## src/rtl/ahb_defs.sv

```systemverilog
// AHB bus encodings shared by the arbiter and its neighbours.
// Include-guarded so it can be both compiled and included.
`ifndef AHB_DEFS_SV
`define AHB_DEFS_SV

`define AHB_HTRANS_IDLE   2'b00
`define AHB_HTRANS_BUSY   2'b01
`define AHB_HTRANS_NONSEQ 2'b10
`define AHB_HTRANS_SEQ    2'b11

`define AHB_HBURST_SINGLE 3'b000
`define AHB_HBURST_INCR   3'b001
`define AHB_HBURST_WRAP4  3'b010
`define AHB_HBURST_INCR4  3'b011
`define AHB_HBURST_WRAP8  3'b100
`define AHB_HBURST_INCR8  3'b101
`define AHB_HBURST_WRAP16 3'b110
`define AHB_HBURST_INCR16 3'b111

`define AHB_HRESP_OKAY    2'b00
`define AHB_HRESP_ERROR   2'b01
`define AHB_HRESP_RETRY   2'b10
`define AHB_HRESP_SPLIT   2'b11

`endif

```

## src/rtl/ahb_arb_pkg.sv

```systemverilog
// Arbiter state enum, AHB constants and burst-length lookup.
// Shared by ahb_arbiter and ahb_arb_rr_pick.
`include "ahb_defs.sv"

package ahb_arb_pkg;

  typedef enum logic [1:0] {
    GRANT_DEFAULT = 2'd0,
    OWNED         = 2'd1,
    LOCKED        = 2'd2
  } arb_state_e;

  localparam logic [1:0] TR_IDLE   = `AHB_HTRANS_IDLE;
  localparam logic [1:0] TR_BUSY   = `AHB_HTRANS_BUSY;
  localparam logic [1:0] TR_NONSEQ = `AHB_HTRANS_NONSEQ;
  localparam logic [1:0] TR_SEQ    = `AHB_HTRANS_SEQ;

  localparam logic [2:0] BU_SINGLE = `AHB_HBURST_SINGLE;
  localparam logic [2:0] BU_INCR   = `AHB_HBURST_INCR;
  localparam logic [2:0] BU_WRAP4  = `AHB_HBURST_WRAP4;
  localparam logic [2:0] BU_INCR4  = `AHB_HBURST_INCR4;
  localparam logic [2:0] BU_WRAP8  = `AHB_HBURST_WRAP8;
  localparam logic [2:0] BU_INCR8  = `AHB_HBURST_INCR8;
  localparam logic [2:0] BU_WRAP16 = `AHB_HBURST_WRAP16;
  localparam logic [2:0] BU_INCR16 = `AHB_HBURST_INCR16;

  localparam logic [1:0] RS_OKAY  = `AHB_HRESP_OKAY;
  localparam logic [1:0] RS_ERROR = `AHB_HRESP_ERROR;
  localparam logic [1:0] RS_RETRY = `AHB_HRESP_RETRY;
  localparam logic [1:0] RS_SPLIT = `AHB_HRESP_SPLIT;

  // Index of the final beat; INCR has no fixed end.
  function automatic logic [3:0] burst_last(
    input logic [2:0] hburst
  );
    logic [3:0] r;
    r = 4'd0;
    unique case (hburst)
      BU_SINGLE: r = 4'd0;
      BU_INCR:   r = 4'd0;
      BU_WRAP4:  r = 4'd3;
      BU_INCR4:  r = 4'd3;
      BU_WRAP8:  r = 4'd7;
      BU_INCR8:  r = 4'd7;
      BU_WRAP16: r = 4'd15;
      BU_INCR16: r = 4'd15;
    endcase
    return r;
  endfunction

  function automatic logic [1:0] oh2idx(
    input logic [3:0] oh
  );
    logic [1:0] idx;
    idx = 2'd0;
    for (int i = 0; i < 4; i++) begin
      if (oh[i]) idx = 2'(i);
    end
    return idx;
  endfunction

endpackage

```

## src/rtl/ahb_arb_rr_pick.sv

```systemverilog
// Combinational round-robin pick: first eligible master
// after ptr_i, wrapping; all-zero output when none eligible.
module ahb_arb_rr_pick
  import ahb_arb_pkg::*;
#(
  parameter int NM = 4
) (
  input  logic [NM-1:0] req_i,
  input  logic [NM-1:0] mask_i,
  input  logic [1:0]    ptr_i,
  output logic [NM-1:0] gnt_o
);

  logic [NM-1:0] elig;

  assign elig = req_i & ~mask_i;

  // Walk distances far-to-near so the nearest hit wins.
  always_comb begin
    gnt_o = '0;
    for (int k = NM; k >= 1; k--) begin
      for (int i = 0; i < NM; i++) begin
        if (elig[i] && ((int'(ptr_i) + k) % NM) == i) begin
          gnt_o    = '0;
          gnt_o[i] = 1'b1;
        end
      end
    end
  end

endmodule

```

## src/rtl/ahb_arbiter.sv

```systemverilog
// AHB bus arbiter: round-robin, burst/lock aware, registered grant.
// Define AHB_ARB_SPLIT_EN to add HSPLIT and split masking.
module ahb_arbiter
  import ahb_arb_pkg::*;
#(
  parameter int NM             = 4,
  parameter int DEFAULT_MASTER = 0
) (
  input  logic          CLK,
  input  logic          HRESETn,
  input  logic [NM-1:0] HBUSREQ,
  input  logic [NM-1:0] HLOCK,
  input  logic [1:0]    HTRANS,
  input  logic [2:0]    HBURST,
  input  logic          HREADY,
  input  logic [1:0]    HRESP,
`ifdef AHB_ARB_SPLIT_EN
  input  logic [NM-1:0] HSPLIT,
`endif
  output logic [NM-1:0] HGRANT,
  output logic [1:0]    HMASTER,
  output logic          HMASTLOCK
);

  localparam logic [NM-1:0] DEF_OH =
    {{(NM-1){1'b0}}, 1'b1} << DEFAULT_MASTER;
  localparam logic [1:0] DEF_IDX = 2'(DEFAULT_MASTER);

  arb_state_e    state_q, state_d;
  logic [NM-1:0] grant_q, grant_d;
  logic [1:0]    ptr_q, ptr_d;
  logic [1:0]    master_q, master_d;
  logic          mlock_q, mlock_d;
  logic [3:0]    cnt_q, cnt_d;
  logic          hold_q, hold_d;

  logic [1:0]    own_idx;
  logic          own_req;
  logic          own_lock;
  logic [3:0]    cur_beat;
  logic          xfer;
  logic          arb_pt;
  logic          rearb;
  logic          split_hit;
  logic          resp_hold;
  logic [NM-1:0] mask_d;
  logic [NM-1:0] pick_oh;

  assign own_idx  = oh2idx(4'(grant_q));
  assign own_req  = HBUSREQ[own_idx];
  assign own_lock = HLOCK[own_idx];

`ifdef AHB_ARB_SPLIT_EN
  logic [NM-1:0] mask_q;

  assign split_hit = HREADY && (HRESP == RS_SPLIT);
  assign resp_hold = (HRESP == RS_RETRY) ||
                     (HRESP == RS_ERROR);
  // Resume pulse beats a same-cycle split.
  assign mask_d = (mask_q | (split_hit ? grant_q : '0))
                & ~HSPLIT;

  always_ff @(posedge CLK or negedge HRESETn) begin
    if (!HRESETn) mask_q <= '0;
    else          mask_q <= mask_d;
  end
`else
  assign split_hit = 1'b0;
  assign resp_hold = (HRESP == RS_RETRY) ||
                     (HRESP == RS_ERROR) ||
                     (HRESP == RS_SPLIT);
  assign mask_d    = '0;
`endif

  ahb_arb_rr_pick #(
    .NM (NM)
  ) u_pick (
    .req_i  (HBUSREQ),
    .mask_i (mask_d),
    .ptr_i  (ptr_q),
    .gnt_o  (pick_oh)
  );

  // Beat index of the transfer in the current address phase.
  always_comb begin
    cur_beat = cnt_q;
    unique case (HTRANS)
      TR_NONSEQ: cur_beat = 4'd0;
      TR_SEQ:    cur_beat = cnt_q + 4'd1;
      default:   ;
    endcase
  end

  assign xfer   = (HTRANS == TR_NONSEQ) ||
                  (HTRANS == TR_SEQ);
  assign arb_pt = (HTRANS == TR_IDLE) ||
                  (HBURST == BU_INCR && HTRANS != TR_IDLE
                    && !own_req) ||
                  (HBURST != BU_INCR && xfer
                    && cur_beat == burst_last(HBURST));

  always_comb begin
    state_d  = state_q;
    grant_d  = grant_q;
    ptr_d    = ptr_q;
    hold_d   = hold_q;
    cnt_d    = cnt_q;
    master_d = master_q;
    mlock_d  = mlock_q;
    rearb    = 1'b0;
    if (HREADY) begin
      cnt_d    = cur_beat;
      master_d = own_idx;
      mlock_d  = own_lock;
      if (split_hit) begin
        rearb = 1'b1;
      end else if (resp_hold) begin
        rearb = 1'b0;
      end else if (hold_q) begin
        rearb = 1'b1;
      end else if (state_q == LOCKED) begin
        // Lock released: keep the bus one more cycle.
        if (arb_pt && !own_lock) begin
          state_d = OWNED;
          hold_d  = 1'b1;
        end
      end else if (HTRANS == TR_NONSEQ && own_lock) begin
        state_d = LOCKED;
      end else if (arb_pt) begin
        rearb = 1'b1;
      end
      if (rearb) begin
        hold_d = 1'b0;
        if (|pick_oh) begin
          grant_d = pick_oh;
          ptr_d   = oh2idx(4'(pick_oh));
          state_d = OWNED;
        end else begin
          grant_d = DEF_OH;
          state_d = GRANT_DEFAULT;
        end
      end
    end
  end

  always_ff @(posedge CLK or negedge HRESETn) begin
    if (!HRESETn) begin
      state_q  <= GRANT_DEFAULT;
      grant_q  <= DEF_OH;
      ptr_q    <= DEF_IDX;
      master_q <= DEF_IDX;
      mlock_q  <= 1'b0;
      cnt_q    <= 4'd0;
      hold_q   <= 1'b0;
    end else begin
      state_q  <= state_d;
      grant_q  <= grant_d;
      ptr_q    <= ptr_d;
      master_q <= master_d;
      mlock_q  <= mlock_d;
      cnt_q    <= cnt_d;
      hold_q   <= hold_d;
    end
  end

  assign HGRANT    = grant_q;
  assign HMASTER   = master_q;
  assign HMASTLOCK = mlock_q;

endmodule

```

## config.mk

```make
export PLATFORM = ihp-sg13g2
export DESIGN_NAME = ahb_arbiter
export DESIGN_NICKNAME = d
export VERILOG_FILES = /design/src/rtl/ahb_arb_pkg.sv /design/src/rtl/ahb_arb_rr_pick.sv /design/src/rtl/ahb_arbiter.sv
export VERILOG_INCLUDE_DIRS = /design/src /design/src/rtl
export SDC_FILE = /design/constraint.sdc
export NUM_CORES = 1
export LEC_CHECK = 0
export BUFFER_PORTS_ARGS = -buffer_cell sg13g2_buf_2
export CAP_MARGIN = 0
export CORE_UTILIZATION = 45
export DETAILED_ROUTE_END_ITERATION = 8
export PLACE_DENSITY_LB_ADDON = 0.2
export SLEW_MARGIN = 20
export SYNTH_ARGS = -nofsm -noshare
export SYNTH_HDL_FRONTEND = slang
export SYNTH_SLANG_ARGS = --single-unit
```

## constraint.sdc

```tcl
create_clock -name CLK -period 3.85 [get_ports CLK]
set_input_delay 0.385 -clock CLK [delete_from_list [all_inputs] [get_ports CLK]]
set_output_delay 0.385 -clock CLK [all_outputs]
set_load 0.01 [all_outputs]
```

## Word-level counts from Yosys, hierarchy flattened

Memories as Yosys holds them, arrays and structs flattened.
Index checks and enable logic that the tools add are counted.

- Add/subtract/negate cells: 5
- Magnitude comparators: 1
- Eq/ne operators: 24
- Muxes and demuxes: 46
- Bitwise logic cells: 4
- Reductions and logical operators: 45

Operators by type and width:

| cell | number |
|---|---|
| $logic_not A32 Y1 | 4 |
| $mux W4 | 14 |
| $eq A3 B3 Y1 const B | 8 |
| $logic_and A1 B1 Y1 | 22 |
| $mux W2 | 11 |
| $mux W1 | 17 |
| $eq A3 B2 Y1 const B | 4 |
| $eq A2 B2 Y1 const B | 5 |
| $pmux W4 S2 | 1 |
| $reduce_or A2 Y1 | 4 |
| $ne A3 B1 Y1 const B | 2 |
| $logic_or A1 B1 Y1 | 5 |
| $reduce_and A5 Y1 | 1 |
| $add A2 B1 Y2 const B | 2 |
| $add A2 B2 Y2 const B | 2 |
| $add A4 B1 Y4 const B | 1 |
| $and A1 B1 Y1 const A | 4 |
| $bmux W1 S2 | 2 |
| $eq A4 B4 Y1 | 1 |
| $ne A2 B1 Y1 const B | 2 |
| $reduce_and A2 Y1 | 2 |
| $reduce_or A4 Y1 | 1 |
| $eq A3 B1 Y1 const B | 1 |
| $lt A2 B3 Y1 const B | 1 |
| 7 further kinds | 8 |

- Register bits after elaboration: 16
- Bits in read-only memories: 32
- Memories: 1

Memory list:

| name | depth | bits a word | rd ports | clocked after Yosys merged registers in | wr ports | RTL line | RTL |
|---|---|---|---|---|---|---|---|
| (no name shown) | 8 | 4 | 1 | 0 | 0 | ahb_arb_pkg.sv:38 | `unique case (hburst)` |

## Depth between registers and ports, before layout

Gate-level depths: netlist (run 1).

- Depth after elaboration: 24
- Gate-level depth with buffers: 7
- Mapped depth without buffers: 7

## Hierarchy

From an unflattened synthesis (run 1), not the netlist that was laid out.

- Cell total of the unflattened synthesis: 151
- Area, all modules: 2,111.8 um^2

Modules (own cells, without submodules):

| module | instances | cells each | area each (um^2) | sequential area each (um^2) |
|---|---|---|---|---|
| ahb_arbiter | 1 | 128 | 1,876.0 | 783.8 |
| ahb_arb_rr_pick | 1 | 23 | 235.8 | 0.0 |

## Worst setup path before layout (run 1)

Ideal clock, no wire load.

- Path type: input port to flip-flop
- Start point: input HTRANS[0]
- End point: register state_q[0]
- Library setup time: 120 ps
- Arrival time: 1,302 ps
- Path slack: 2,428 ps
- Stages: 6
- Path buffers: 0
- Cells stage by stage: and2_1 > a221oi_1 > nor4_2 > nor4_2 > mux2_2 > a21o_1

- Cells in the longest elaborated chain, start to end: 13
- Elaborated cells between the ends (all ways): 27

RTL lines:

| element | RTL line | RTL |
|---|---|---|
| start: declaration | ahb_arbiter.sv:13 | `input logic [1:0] HTRANS,` |
| $eq A2 B2 Y1 (tied with other cells) | ahb_arbiter.sv:87, ahb_arbiter.sv:95 |  |
| $pmux W4 S2 (tied with other cells) | ahb_arbiter.sv:87 | `unique case (HTRANS)` |
| $eq A4 B4 Y1 (tied with other cells) | ahb_arbiter.sv:100 | `&& cur_beat == burst_last(HBURST));` |
| $logic_and A1 B1 Y1 / $logic_or A1 B1 Y1 (equally long branches) | ahb_arbiter.sv:100, ahb_arbiter.sv:96 |  |
| $logic_or A1 B1 Y1 | ahb_arbiter.sv:98 | `&& !own_req) \|\|` |
| $mux W1 | ahb_arbiter.sv:129 | `end else if (arb_pt) begin` |
| $mux W1 | ahb_arbiter.sv:127 | `end else if (HTRANS == TR_NONSEQ && own_lock) begin` |
| $mux W1 | ahb_arbiter.sv:121 | `end else if (state_q == LOCKED) begin` |
| $mux W1 | ahb_arbiter.sv:119 | `end else if (hold_q) begin` |
| $mux W1 | ahb_arbiter.sv:117 | `end else if (resp_hold) begin` |
| $mux W1 | ahb_arbiter.sv:111 | `if (HREADY) begin` |
| $ne A3 B1 Y1 (no source line) (tied with other cells) | - |  |
| $reduce_and A5 Y1 (no source line) | - |  |
| end signal: assignment | ahb_arbiter.sv:156 | `state_q <= state_d;` |
| end: declaration | ahb_arbiter.sv:29 | `arb_state_e state_q, state_d;` |

Parallel ways exist; a longest one is shown, timed or not. The select of a mux whose other input is x is not followed.
A chain may end at the register's enable or synchronous reset.

## Final worst setup path (run 1)

- Start point: input HTRANS[1]
- End point: register grant_q[3] (netlist: HGRANT[3])

- Cells in the longest elaborated chain, start to end: 12
- Elaborated cells between the ends (all ways): 21

RTL lines:

| element | RTL line | RTL |
|---|---|---|
| $eq A2 B2 Y1 (tied with other cells) | ahb_arbiter.sv:87, ahb_arbiter.sv:95 |  |
| $pmux W4 S2 (tied with other cells) | ahb_arbiter.sv:87 |  |
| $eq A4 B4 Y1 (tied with other cells) | ahb_arbiter.sv:100 |  |
| $logic_and A1 B1 Y1 / $logic_or A1 B1 Y1 (equally long branches) | ahb_arbiter.sv:100, ahb_arbiter.sv:96 |  |
| $logic_or A1 B1 Y1 | ahb_arbiter.sv:98 |  |
| $mux W1 | ahb_arbiter.sv:129 |  |
| $mux W1 * | ahb_arbiter.sv:127 |  |
| $mux W1 * | ahb_arbiter.sv:121 |  |
| $mux W1 * | ahb_arbiter.sv:119 |  |
| $mux W1 * | ahb_arbiter.sv:117 |  |
| $mux W1 * | ahb_arbiter.sv:111 |  |
| $reduce_and A2 Y1 (no source line) * | - |  |
| end signal: assignment | ahb_arbiter.sv:157 | `grant_q <= grant_d;` |
| end: declaration | ahb_arbiter.sv:30 | `logic [NM-1:0] grant_q, grant_d;` |

Every way passes the cells marked *; elsewhere a longest branch is shown, timed or not. The select of a mux whose other input is x is not followed.

==> results_dict.tcl, run 1 <==
set metrics [dict create \
    design_area_um2 2341 \
    worstMarginPinSlew_ns 0.3097 \
    outcome "finished, final reports clean" \
    final_net_count 203 \
    grt_overflow 0 \
    tap_cells 0 \
    coreArea_um2 4318 \
    dp_cells 178 \
    syn_area_um2 2056 \
    setup_viol 0 \
    start_util_pct 47.61 \
    clkTransAtPathRegs_ns 0.05 \
    routabilityCongestion 0.4711 \
    dp_hpwl_um 3273 \
    drt-total-wl_um 4216 \
    fanout_violations 0 \
    synth_top_area_share_pct 38.13 \
    vdd_ir_drop_max_mv 2.579 \
    area_growth_pct 13.86 \
    pin_count 25 \
    hp-class "flop to flop" \
    cp_max_fo 7 \
    vias_per_cell 6.475 \
    h-tree-depth 2 \
    reg2reg_to "HGRANT[3]" \
    yosys_most_used_dff "dfrbpq_1" \
    p_int_mw 0.4208 \
    die_area_um2 10520 \
    fin_util_pct 54.20 \
    syn_inst 151 \
    postCtsSetupBuffers 0 \
    final_cell_mix "buf_2, nor2_1, dfrbpq_1, o21ai_1" \
    clock_latency_ns 0.19 \
    holdWs_ns 0.3034 \
    clock.fmax_mhz 648.3 \
    power.switching_mw 0.1848 \
    fp-row-count 17 \
    fin_crit_sh_pct 40.06 \
    placedInstanceArea_um2 2295 \
    hold_viol 0 \
    synth_largest_area_cell "dfrbpq_1" \
    finalNonFillerCells 183 \
    rsz0062_at_grt "false" \
    antenna_found_initial 0 \
    startpoint "HTRANS[1]" \
    cp-endpoint "HGRANT[3]" \
    endpoint_kind "flop" \
    die_h_um 102.6 \
    grt_start_max_net_pins 9 \
    die_w_um 102.6 \
    port_buffers 24 \
    critPathRequiredTime_ns 3.92 \
    timing.reg2reg.setup_slack_ns 2.36 \
    initialDrtViolationCount 88 \
    numCtsBuffers 5 \
    cts.hold.buffers_added 0 \
    crit_path_start_kind "input pin" \
    drive_above_1_share_pct 19.67 \
    clockPowerShare_pct 10.4 \
    setup-tns-final_ns 0 \
    worstSetupPathType "input pin to flop" \
    cts_tree "done" \
    synth-seq-cells 16 \
    antenna_cells 0 \
    track_usage_pct 6.024 \
    seqPwrFrac_pct 55.5 \
    maxCapViolations 0 \
    rr_worst_depth 7 \
    drc_errors 0 \
    power_density_nw_per_um2 258.8 \
    wl_per_cell_um 23.04 \
    synth_cell_type_count 27 \
    arrival_ns 1.62 \
    synth_nets 169 \
    grt_pass1_vias 1116 \
    grt_pass1_wl_um 6969 \
    dr.pass1.iters 4 \
    p_leak_nw 129.7 \
    fin_worst_skew_ns 0.007379 \
    synth.area.top_cells "dfrbpq_1, nor2_1, o21ai_1, nand2b_1, nand2_1" \
    r2r-start "cnt_q[0]" \
    p_sw_share_pct 30.50 \
    comb_power_share_pct 34.1 \
    dr_total_vias 1185 \
    final_common_cell "buf_2" \
    clockBufferDepth 2 \
    seq_area_frac_synth_pct 38.13 \
    final_max_slew_viol_count 0 \
    synth_area_per_cell_um2 13.61 \
    relSlewSlack_pct 87.65 \
    period_needed_ns 1.542 \
    yosysWarnings 1 \
    ant_nets 0 \
    clock_sinks 16 \
    cts_resized 0 \
    clockRootBuffer "buf_2" \
]
==> routing by layer <==
| metal | GRT usage [%] | up-vias | routed length [µm] |
|---|---|---|---|
| Metal1 | - | 603 | - |
| Metal2 | 17.08 | 541 | 2327 |
| Metal3 | 8.254 | 41 | 1678 |
| Metal4 | 0 | 0 | 209 |
| Metal5 | 0 | - | 0 |
==> Yosys cell counts, types with 3 or more instances <==
cell type / count
o21ai_1: 14
nand2b_1: 11
nor4_1: 3
a21oi_1: 10
mux2_1: 5
and2_1: 7
a21o_1: 3
nor3_1: 5
nand2_1: 13
inv_1: 13
nor2_1: 18
nand3_1: 6
a22oi_1: 7
dfrbpq_1: 16
==> power groups by stage <==
stage	Sequential, mW	Clock, mW	Combinational [mW]
final	0.336	0.0632	0.206
after global routing	0.342	0.0738	0.230
after CTS	0.336	0.0652	0.206
after detailed placement	0.339	0	0.204
after global placement	0.338	0	0.199
after floorplan	0.334	0	0.135
==> cells by family after synthesis <==
logic type	count (synthesis)	share of synthesized area, %
buffers and inverters	16	4.678
muxes	6	5.385
and+or+nand+nor	76	33.54
DFF	16	38.13
AOI/OAI and AO/OA	37	18.26
==> layout make-up <==
class / instances / area (µm²)
Inverter: 14 / 81.65
Timing Repair Buffer: 29 / 254.0
Clock buffer: 5 / 45.36
Sequential cell: 16 / 783.8
Multi-Input combinational cell: 119 / 1176
Fill cell: 267 / 1978
==> critical path, stage by stage <==
cell and delay, ns:
buf_2 0.11, inv_4 0.05, nor4_1 0.16, a21oi_1 0.14
nor3_1 0.21, nor4_2 0.14, nor3_2 0.22, mux2_1 0.22
==> sequential cells by signal, indices dropped and copies added (netlist names) <==
name and cells:
ptr_q 2, HMASTER 2, cnt_q 4, HMASTLOCK 1, HGRANT 4, hold_q 1, state_q 2
==> through the flow <==
step | setup slack, ns | total power [mW]
after global routing | 2.166 | 0.6454
after CTS | 2.333 | 0.6072
final | 2.308 | 0.6057
after global placement | 2.169 | 0.5367
after detailed placement | 2.143 | 0.5424
after floorplan | 2.428 | 0.4691
==> how the worst min path moves through the flow <==
stage / from / endpoint / slack [ns] / depth (start not counted)
final: HMASTLOCK / HMASTLOCK / 0.30 / 2
after global routing: ptr_q[1] / ptr_q[1] / 0.32 / 2
after CTS: HMASTLOCK / HMASTLOCK / 0.30 / 2
after detailed placement: HMASTER[0] / HMASTER[0] / 0.29 / 2
after global placement: HMASTLOCK / HMASTLOCK / 0.29 / 2
after floorplan: HGRANT[0] / HGRANT[0] / 0.30 / 1
(Power assumes the default switching activity.)
==> inputs of run 2 (changes only) <==
--- a/config.mk
+++ b/config.mk
@@ -6,6 +6,7 @@
 export SDC_FILE = /design/constraint.sdc
 export NUM_CORES = 1
 export LEC_CHECK = 0
+export ABC_AREA = 1
 export BUFFER_PORTS_ARGS = -buffer_cell sg13g2_buf_2
 export CAP_MARGIN = 0
 export CORE_UTILIZATION = 45
==> constraint.sdc (replaced) <==
create_clock -name CLK -period 1.3 [get_ports CLK]
set_input_delay 0.13 -clock CLK [delete_from_list [all_inputs] [get_ports CLK]]
set_output_delay 0.13 -clock CLK [all_outputs]
set_load 0.01 [all_outputs]
==> results_dict.tcl, run 2 <==
set metrics [dict create \
    outcome "complete, but fails checks" \
    violations "setup timing" \
    finalPower_mw 1.954 \
    syn_area_um2 1963 \
    busiest_layer "Metal2" \
    period_needed_ns 1.333 \
    dr_total_vias 1242 \
    grt_pass1_wl_um 7200 \
    yosys_most_used_dff "dfrbpq_1" \
    syn_inst 161 \
    arrival_ns 1.40 \
    min_to "HMASTLOCK" \
    setup_viol 1 \
    clock_latency_ns 0.18 \
    reg2reg_to "state_q[0]" \
    path_delay_family "simple AND/OR/NAND/NOR gates" \
    coreArea_um2 4226 \
    critPathRequiredTime_ns 1.37 \
    r2r-start "cnt_q[0]" \
    clock.fmax_mhz 750.4 \
    use_metal2_pct 17.53 \
    antenna_found_initial 0 \
    clkTransAtPathRegs_ns 0.05 \
    antenna_cells 0 \
    fin_crit_sh_pct 102.5 \
    min_from "HREADY" \
    pin_count 25 \
    area_growth_pct 31.61 \
    rr_worst_depth 16 \
    synth_largest_area_cell "dfrbpq_1" \
    grt_overflow 0 \
    wl_per_cell_um 18.10 \
    dr.pass1.iters 4 \
    hold_viol 0 \
    ant_nets 0 \
    h-tree-depth 2 \
    fin_worst_skew_ns 0.002112 \
    start_util_pct 46.46 \
    die_h_um 101.1 \
    vdd_ir_drop_max_mv 8.015 \
    worst_path_most_repeated_cell "nand2_2" \
    synth_area_per_cell_um2 12.19 \
    endpoint_kind "flop" \
    fillers 249 \
    initialDrtViolationCount 63 \
    final_cell_mix "buf_1, buf_2, nand2_1, inv_1" \
    cts.hold.buffers_added 0 \
    synth.most_common_cell "nand2_1" \
    relSlewSlack_pct 91.20 \
    cp_slowest_cell "dfrbpq_2" \
    maxCapViolations 0 \
    clockRootBuffer "buf_2" \
    cts_tree "done" \
    synth_common_cells "nand2_1, nor2_1, inv_1, nand3_1, dfrbpq_1" \
    numCtsBuffers 5 \
    worstSetupPathType "flop to flop" \
    fanout_violations 0 \
    worstMarginPinSlew_ns 0.2208 \
    tap_cells 0 \
    vias_per_cell 5.496 \
    routabilityCongestion 0.4832 \
    crit_path_start_kind "flop" \
    drt-total-wl_um 4090 \
    synth.area.top_cells "dfrbpq_1, nand2_1, nor2_1, nand3_1, inv_1" \
    slowest_delay_ns 0.20 \
    grt_start_max_net_pins 9 \
    dp_cells 217 \
    final_net_count 246 \
    track_usage_pct 6.128 \
    drc_errors 0 \
    drive_above_1_share_pct 27.43 \
    clockBufferDepth 2 \
    cp_max_fo 4 \
    clock_sinks 16 \
    seq_area_frac_synth_pct 39.93 \
    yosysWarnings 1 \
    multiInputGateArea_um2 1121 \
    dp_hpwl_um 3320 \
    hold-path-cell-count 2 \
    rsz0062_at_grt "true" \
    die_w_um 101.1 \
    grt_pass1_vias 1267 \
    hp-class "input pin to flop" \
    port_buffers 24 \
    p_leak_nw 112.9 \
    finalNonFillerCells 226 \
    synth_cell_type_count 20 \
    final_max_slew_viol_count 0 \
    fp-row-count 17 \
    path_buf_inv 1 \
    ff_latch_area_um2 787.5 \
    power_density_nw_per_um2 756.1 \
    final_common_cell "buf_1" \
    use_metal3_pct 8.296 \
    synth_nets 179 \
    layout_setup_ws_ns -0.03260 \
    die_area_um2 10210 \
    synth_top_area_share_pct 39.93 \
    timing.reg2reg.setup_slack_ns -0.03 \
    synth-seq-cells 16 \
    metal4_usage_pct 0 \
    crit_chain "nand2_2 > nor2b_2 > nor2_1 > nand3_1 > nand3_1 > nor2_2 > nand3_1 > nand2_2 > nand2_2 > nand2_2 > buf_2 > nand2_2 > nand2_2 > nand2_2 > nand2_1 > nand2_1" \
]
run 2: changes by cell type after synthesis, sizes merged, moves of 3 or more:
| cell | before | now |
|---|---|---|
| nor4 | 5 | 1 |
| inv | 14 | 21 |
| nand2b | 11 | 3 |
| and2 | 7 | 2 |
| nand3 | 6 | 18 |
| nor2 | 18 | 24 |
| nand2 | 13 | 38 |
| a22oi | 7 | 3 |
| mux2 | 6 | 0 |
| a21o | 3 | 0 |
run 2: worst max path at each step:
stage                     slack [ns]  cells past startpoint  startpoint         end
after floorplan                 0.09                     14    cnt_q[0]  state_q[1]
after global placement         -0.04                     17   HTRANS[1]  state_q[0]
after detailed placement        -0.1                     17   HTRANS[1]  state_q[0]
after CTS                      -0.03                     17    cnt_q[0]  state_q[0]
after global routing           -0.17                     14    cnt_q[0]  state_q[0]
final                          -0.03                     16    cnt_q[0]  state_q[0]
run 2: what timing repair did:
item / in CTS / in global routing
setup endpoints to repair: 8 / 9
resized for setup: 14 / 6
setup buffers: 3 / 1
hold endpoints to repair: 0 / 0
pin swaps: 10 / 6
run 2: power by group:
| group | total, mW | switching [mW] | internal, mW |
|---|---|---|---|
| clock network | 0.184 | 0.107 | 0.0760 |
| registers | 0.980 | 0.0715 | 0.909 |
| logic | 0.790 | 0.442 | 0.347 |
run 2: cell type report:
cell class                      instances  area share, %
Clock buffer                            5          1.756
Inverter                               21          4.494
Multi-Input combinational cell        123          43.40
Sequential cell                        16          30.48
Timing Repair Buffer                   61          19.87
run 2: routing by layer:
| metal | part of all wire, % | vias up | wire length (µm) |
|---|---|---|---|
| Metal5 | 0 | - | 0 |
| Metal3 | 39 | 32 | 1592 |
| Metal1 | - | 669 | - |
| Metal4 | 2.8 | 0 | 115 |
| Metal2 | 58 | 541 | 2381 |
run 2: through the flow:
stage / hold slack (ns) / setup WS, ns / area [µm²] / utilization (%) / setup TNS (ns)
after detailed placement: 0.2868 / -0.09846 / 2428 / 57.45 / -0.3521
after global routing: 0.1327 / -0.1733 / 2584 / 61.14 / -0.9822
after floorplan: 0.2270 / 0.09420 / 1963 / - / 0
after CTS: 0.1324 / -0.03136 / 2549 / 60.33 / -0.07491
final: 0.1336 / -0.03260 / 2584 / 61.14 / -0.03260
after global placement: 0.2798 / -0.03540 / 2428 / 57.45 / -0.08576
run 2: kinds of logic (layout without fill, tap and decap cells):
kind of cell	after synthesis	count (layout)	synth area share (%)
and+or+nand+nor	95	95	40.30
AOI/OAI and AO/OA	28	28	13.49
buffers and inverters	22	87	6.285
DFF	16	16	39.93
==> inputs of run 3 (changes only) <==
--- a/config.mk
+++ b/config.mk
@@ -11,7 +11,7 @@
 export CAP_MARGIN = 0
 export CORE_UTILIZATION = 45
 export DETAILED_ROUTE_END_ITERATION = 8
-export PLACE_DENSITY_LB_ADDON = 0.2
+export PLACE_DENSITY_LB_ADDON = 0.12
 export SLEW_MARGIN = 20
 export SYNTH_ARGS = -nofsm -noshare
 export SYNTH_HDL_FRONTEND = slang
==> results_dict.tcl, run 3 (synthesis gave the netlist of run 2 again) <==
set metrics [dict create \
    drt-total-wl_um 4125 \
    ant_nets 0 \
    antenna_found_initial 0 \
    fin_util_pct 60.71 \
    grt_pass1_wl_um 6976 \
    drc_errors 0 \
    critPathRequiredTime_ns 1.37 \
    worst_path_most_repeated_cell "nand2_2" \
    power.switching_mw 0.6251 \
    die_h_um 101.1 \
    maxCapViolations 0 \
    die_area_um2 10210 \
    path_buf_inv 2 \
    clockBufferDepth 2 \
    hp-class "input pin to asynchronous set/reset pin" \
    grt_pass1_vias 1231 \
    clkTransAtPathRegs_ns 0.06 \
    wl_per_cell_um 18.33 \
    arrival_ns 1.40 \
    fanout_violations 0 \
    clockPowerShare_pct 9.7 \
    slowest_delay_ns 0.20 \
    vias_per_cell 5.333 \
    rsz0062_at_grt "true" \
    dr.pass1.iters 4 \
    cp_slowest_cell "dfrbpq_2" \
    final_net_count 245 \
    port_buffers 24 \
    holdWs_ns 0.1307 \
    worstSetupPathType "flop to flop" \
    layout_setup_ws_ns -0.02974 \
    p_int_mw 1.326 \
    final_common_cell "buf_1" \
    period_needed_ns 1.330 \
    relSlewSlack_pct 90.41 \
    antenna_cells 0 \
    seqPwrFrac_pct 50.1 \
    cp_max_fo 4 \
    routabilityCongestion 0.4955 \
    endpoint_kind "flop" \
    clockRootBuffer "buf_2" \
    power_density_nw_per_um2 760.7 \
    clock.fmax_mhz 752.0 \
    tap_cells 0 \
    comb_power_share_pct 40.2 \
    p_sw_share_pct 32.03 \
    h-tree-depth 2 \
    clock_latency_ns 0.19 \
    dp_hpwl_um 3258 \
    clock_sinks 16 \
    cts_tree "done" \
    fp-row-count 17 \
    track_usage_pct 5.928 \
    p_leak_nw 110.4 \
    hold_viol 0 \
    drive_above_1_share_pct 27.11 \
    initialDrtViolationCount 52 \
    fin_worst_skew_ns 0.01006 \
    cts.hold.buffers_added 0 \
    numCtsBuffers 5 \
    setup_viol 5 \
    worstMarginPinSlew_ns 0.2404 \
    grt_overflow 0 \
    outcome "complete, but fails checks" \
    area_growth_pct 30.68 \
    vdd_ir_drop_max_mv 9.117 \
    pin_count 25 \
    violations "setup timing" \
    final_max_slew_viol_count 0 \
    fin_crit_sh_pct 102.3 \
    grt_start_max_net_pins 9 \
    crit_chain "nand2_2 > nor2b_2 > nand2_2 > buf_1 > nand2_2 > nand2_1 > nand2_2 > nand3_1 > nand2_2 > nand2_2 > nand2_2 > buf_2 > nand3_1 > nand2_1 > nand2_1 > nand2_1" \
    path_delay_family "simple AND/OR/NAND/NOR gates" \
    final_cell_mix "buf_1, buf_2, nand2_1, inv_1, nor2_1" \
    dr_total_vias 1200 \
    die_w_um 101.1 \
    coreArea_um2 4226 \
    start_util_pct 46.46 \
    crit_path_start_kind "flop" \
]
==> run 3: final cells by class <==
class / count / area (µm²)
multi-input combinational: 123 / 1121
timing repair buffer: 60 / 497.1
sequential: 16 / 785.6
inverter: 21 / 116.1
clock buffer: 5 / 45.36
fill: 271 / 1660
==> run 3: metal layers <==
| metal | wire length [µm] | vias up | track usage, % |
|---|---|---|---|
| Metal2 | 2452 | 518 | 16.78 |
| Metal5 | 0 | - | 0 |
| Metal4 | 95 | 0 | 0 |
| Metal1 | - | 664 | - |
| Metal3 | 1577 | 18 | 8.158 |
==> run 3: final timing paths <==
kind | start | to | slack (ns) | cells past startpoint
max reg2reg | cnt_q[0] | state_q[0] | -0.03 | 16
max in group asynchronous | HRESETn | ptr_q[1] | 0.87 | 2
max | cnt_q[0] | state_q[0] | -0.03 | 16
min | HRESETn | HGRANT[0] | 0.13 | 1
min in group CLK | HREADY | cnt_q[1] | 0.13 | 2
min reg2reg | HGRANT[0] | HGRANT[0] | 0.30 | 2
==> run 3: timing repair <==
item | CTS | global route
gates cloned | 0 | 0
endpoints found under the setup margin | 8 | 9
pin swaps | 4 | 8
setup buffers | 3 | 1
resized for setup | 9 | 9
==> run 3: worst register-to-register path: stages (launching register included) <==
cell,delay (ns)
dfrbpq_2,0.20
nand2_2,0.06
nor2b_2,0.09
nand2_2,0.07
buf_1,0.09
nand2_2,0.05
nand2_1,0.07
nand2_2,0.04
nand3_1,0.09
nand2_2,0.06
nand2_2,0.05
nand2_2,0.05
buf_2,0.08
nand3_1,0.07
nand2_1,0.05
nand2_1,0.05
nand2_1,0.03
==> run 3: metrics by stage <==
stage / area [µm²] / std cells / TNS, ns / setup WS (ns) / total power [mW]
2_1_floorplan: 1963 / 161 / 0 / 0.09420 / 1.398
3_3_place_gp: 2435 / 218 / -0.01435 / -0.01435 / 1.713
3_5_place_dp: 2435 / 218 / -0.08630 / -0.04042 / 1.733
4_1_cts: 2533 / 226 / -0.01308 / -0.01034 / 1.949
5_1_grt: 2566 / 225 / -1.106 / -0.1835 / 2.106
6_report: 2566 / 225 / -0.05515 / -0.02974 / 1.952
==> run 3: power by group through the flow <==
stage,Sequential [mW],Clock (mW),Combinational [mW]
floorplan,0.998,0,0.400
finish,0.977,0.189,0.785
global route,0.992,0.217,0.897
CTS,0.976,0.195,0.777
detailed placement,0.985,0,0.749
global placement,0.981,0,0.732
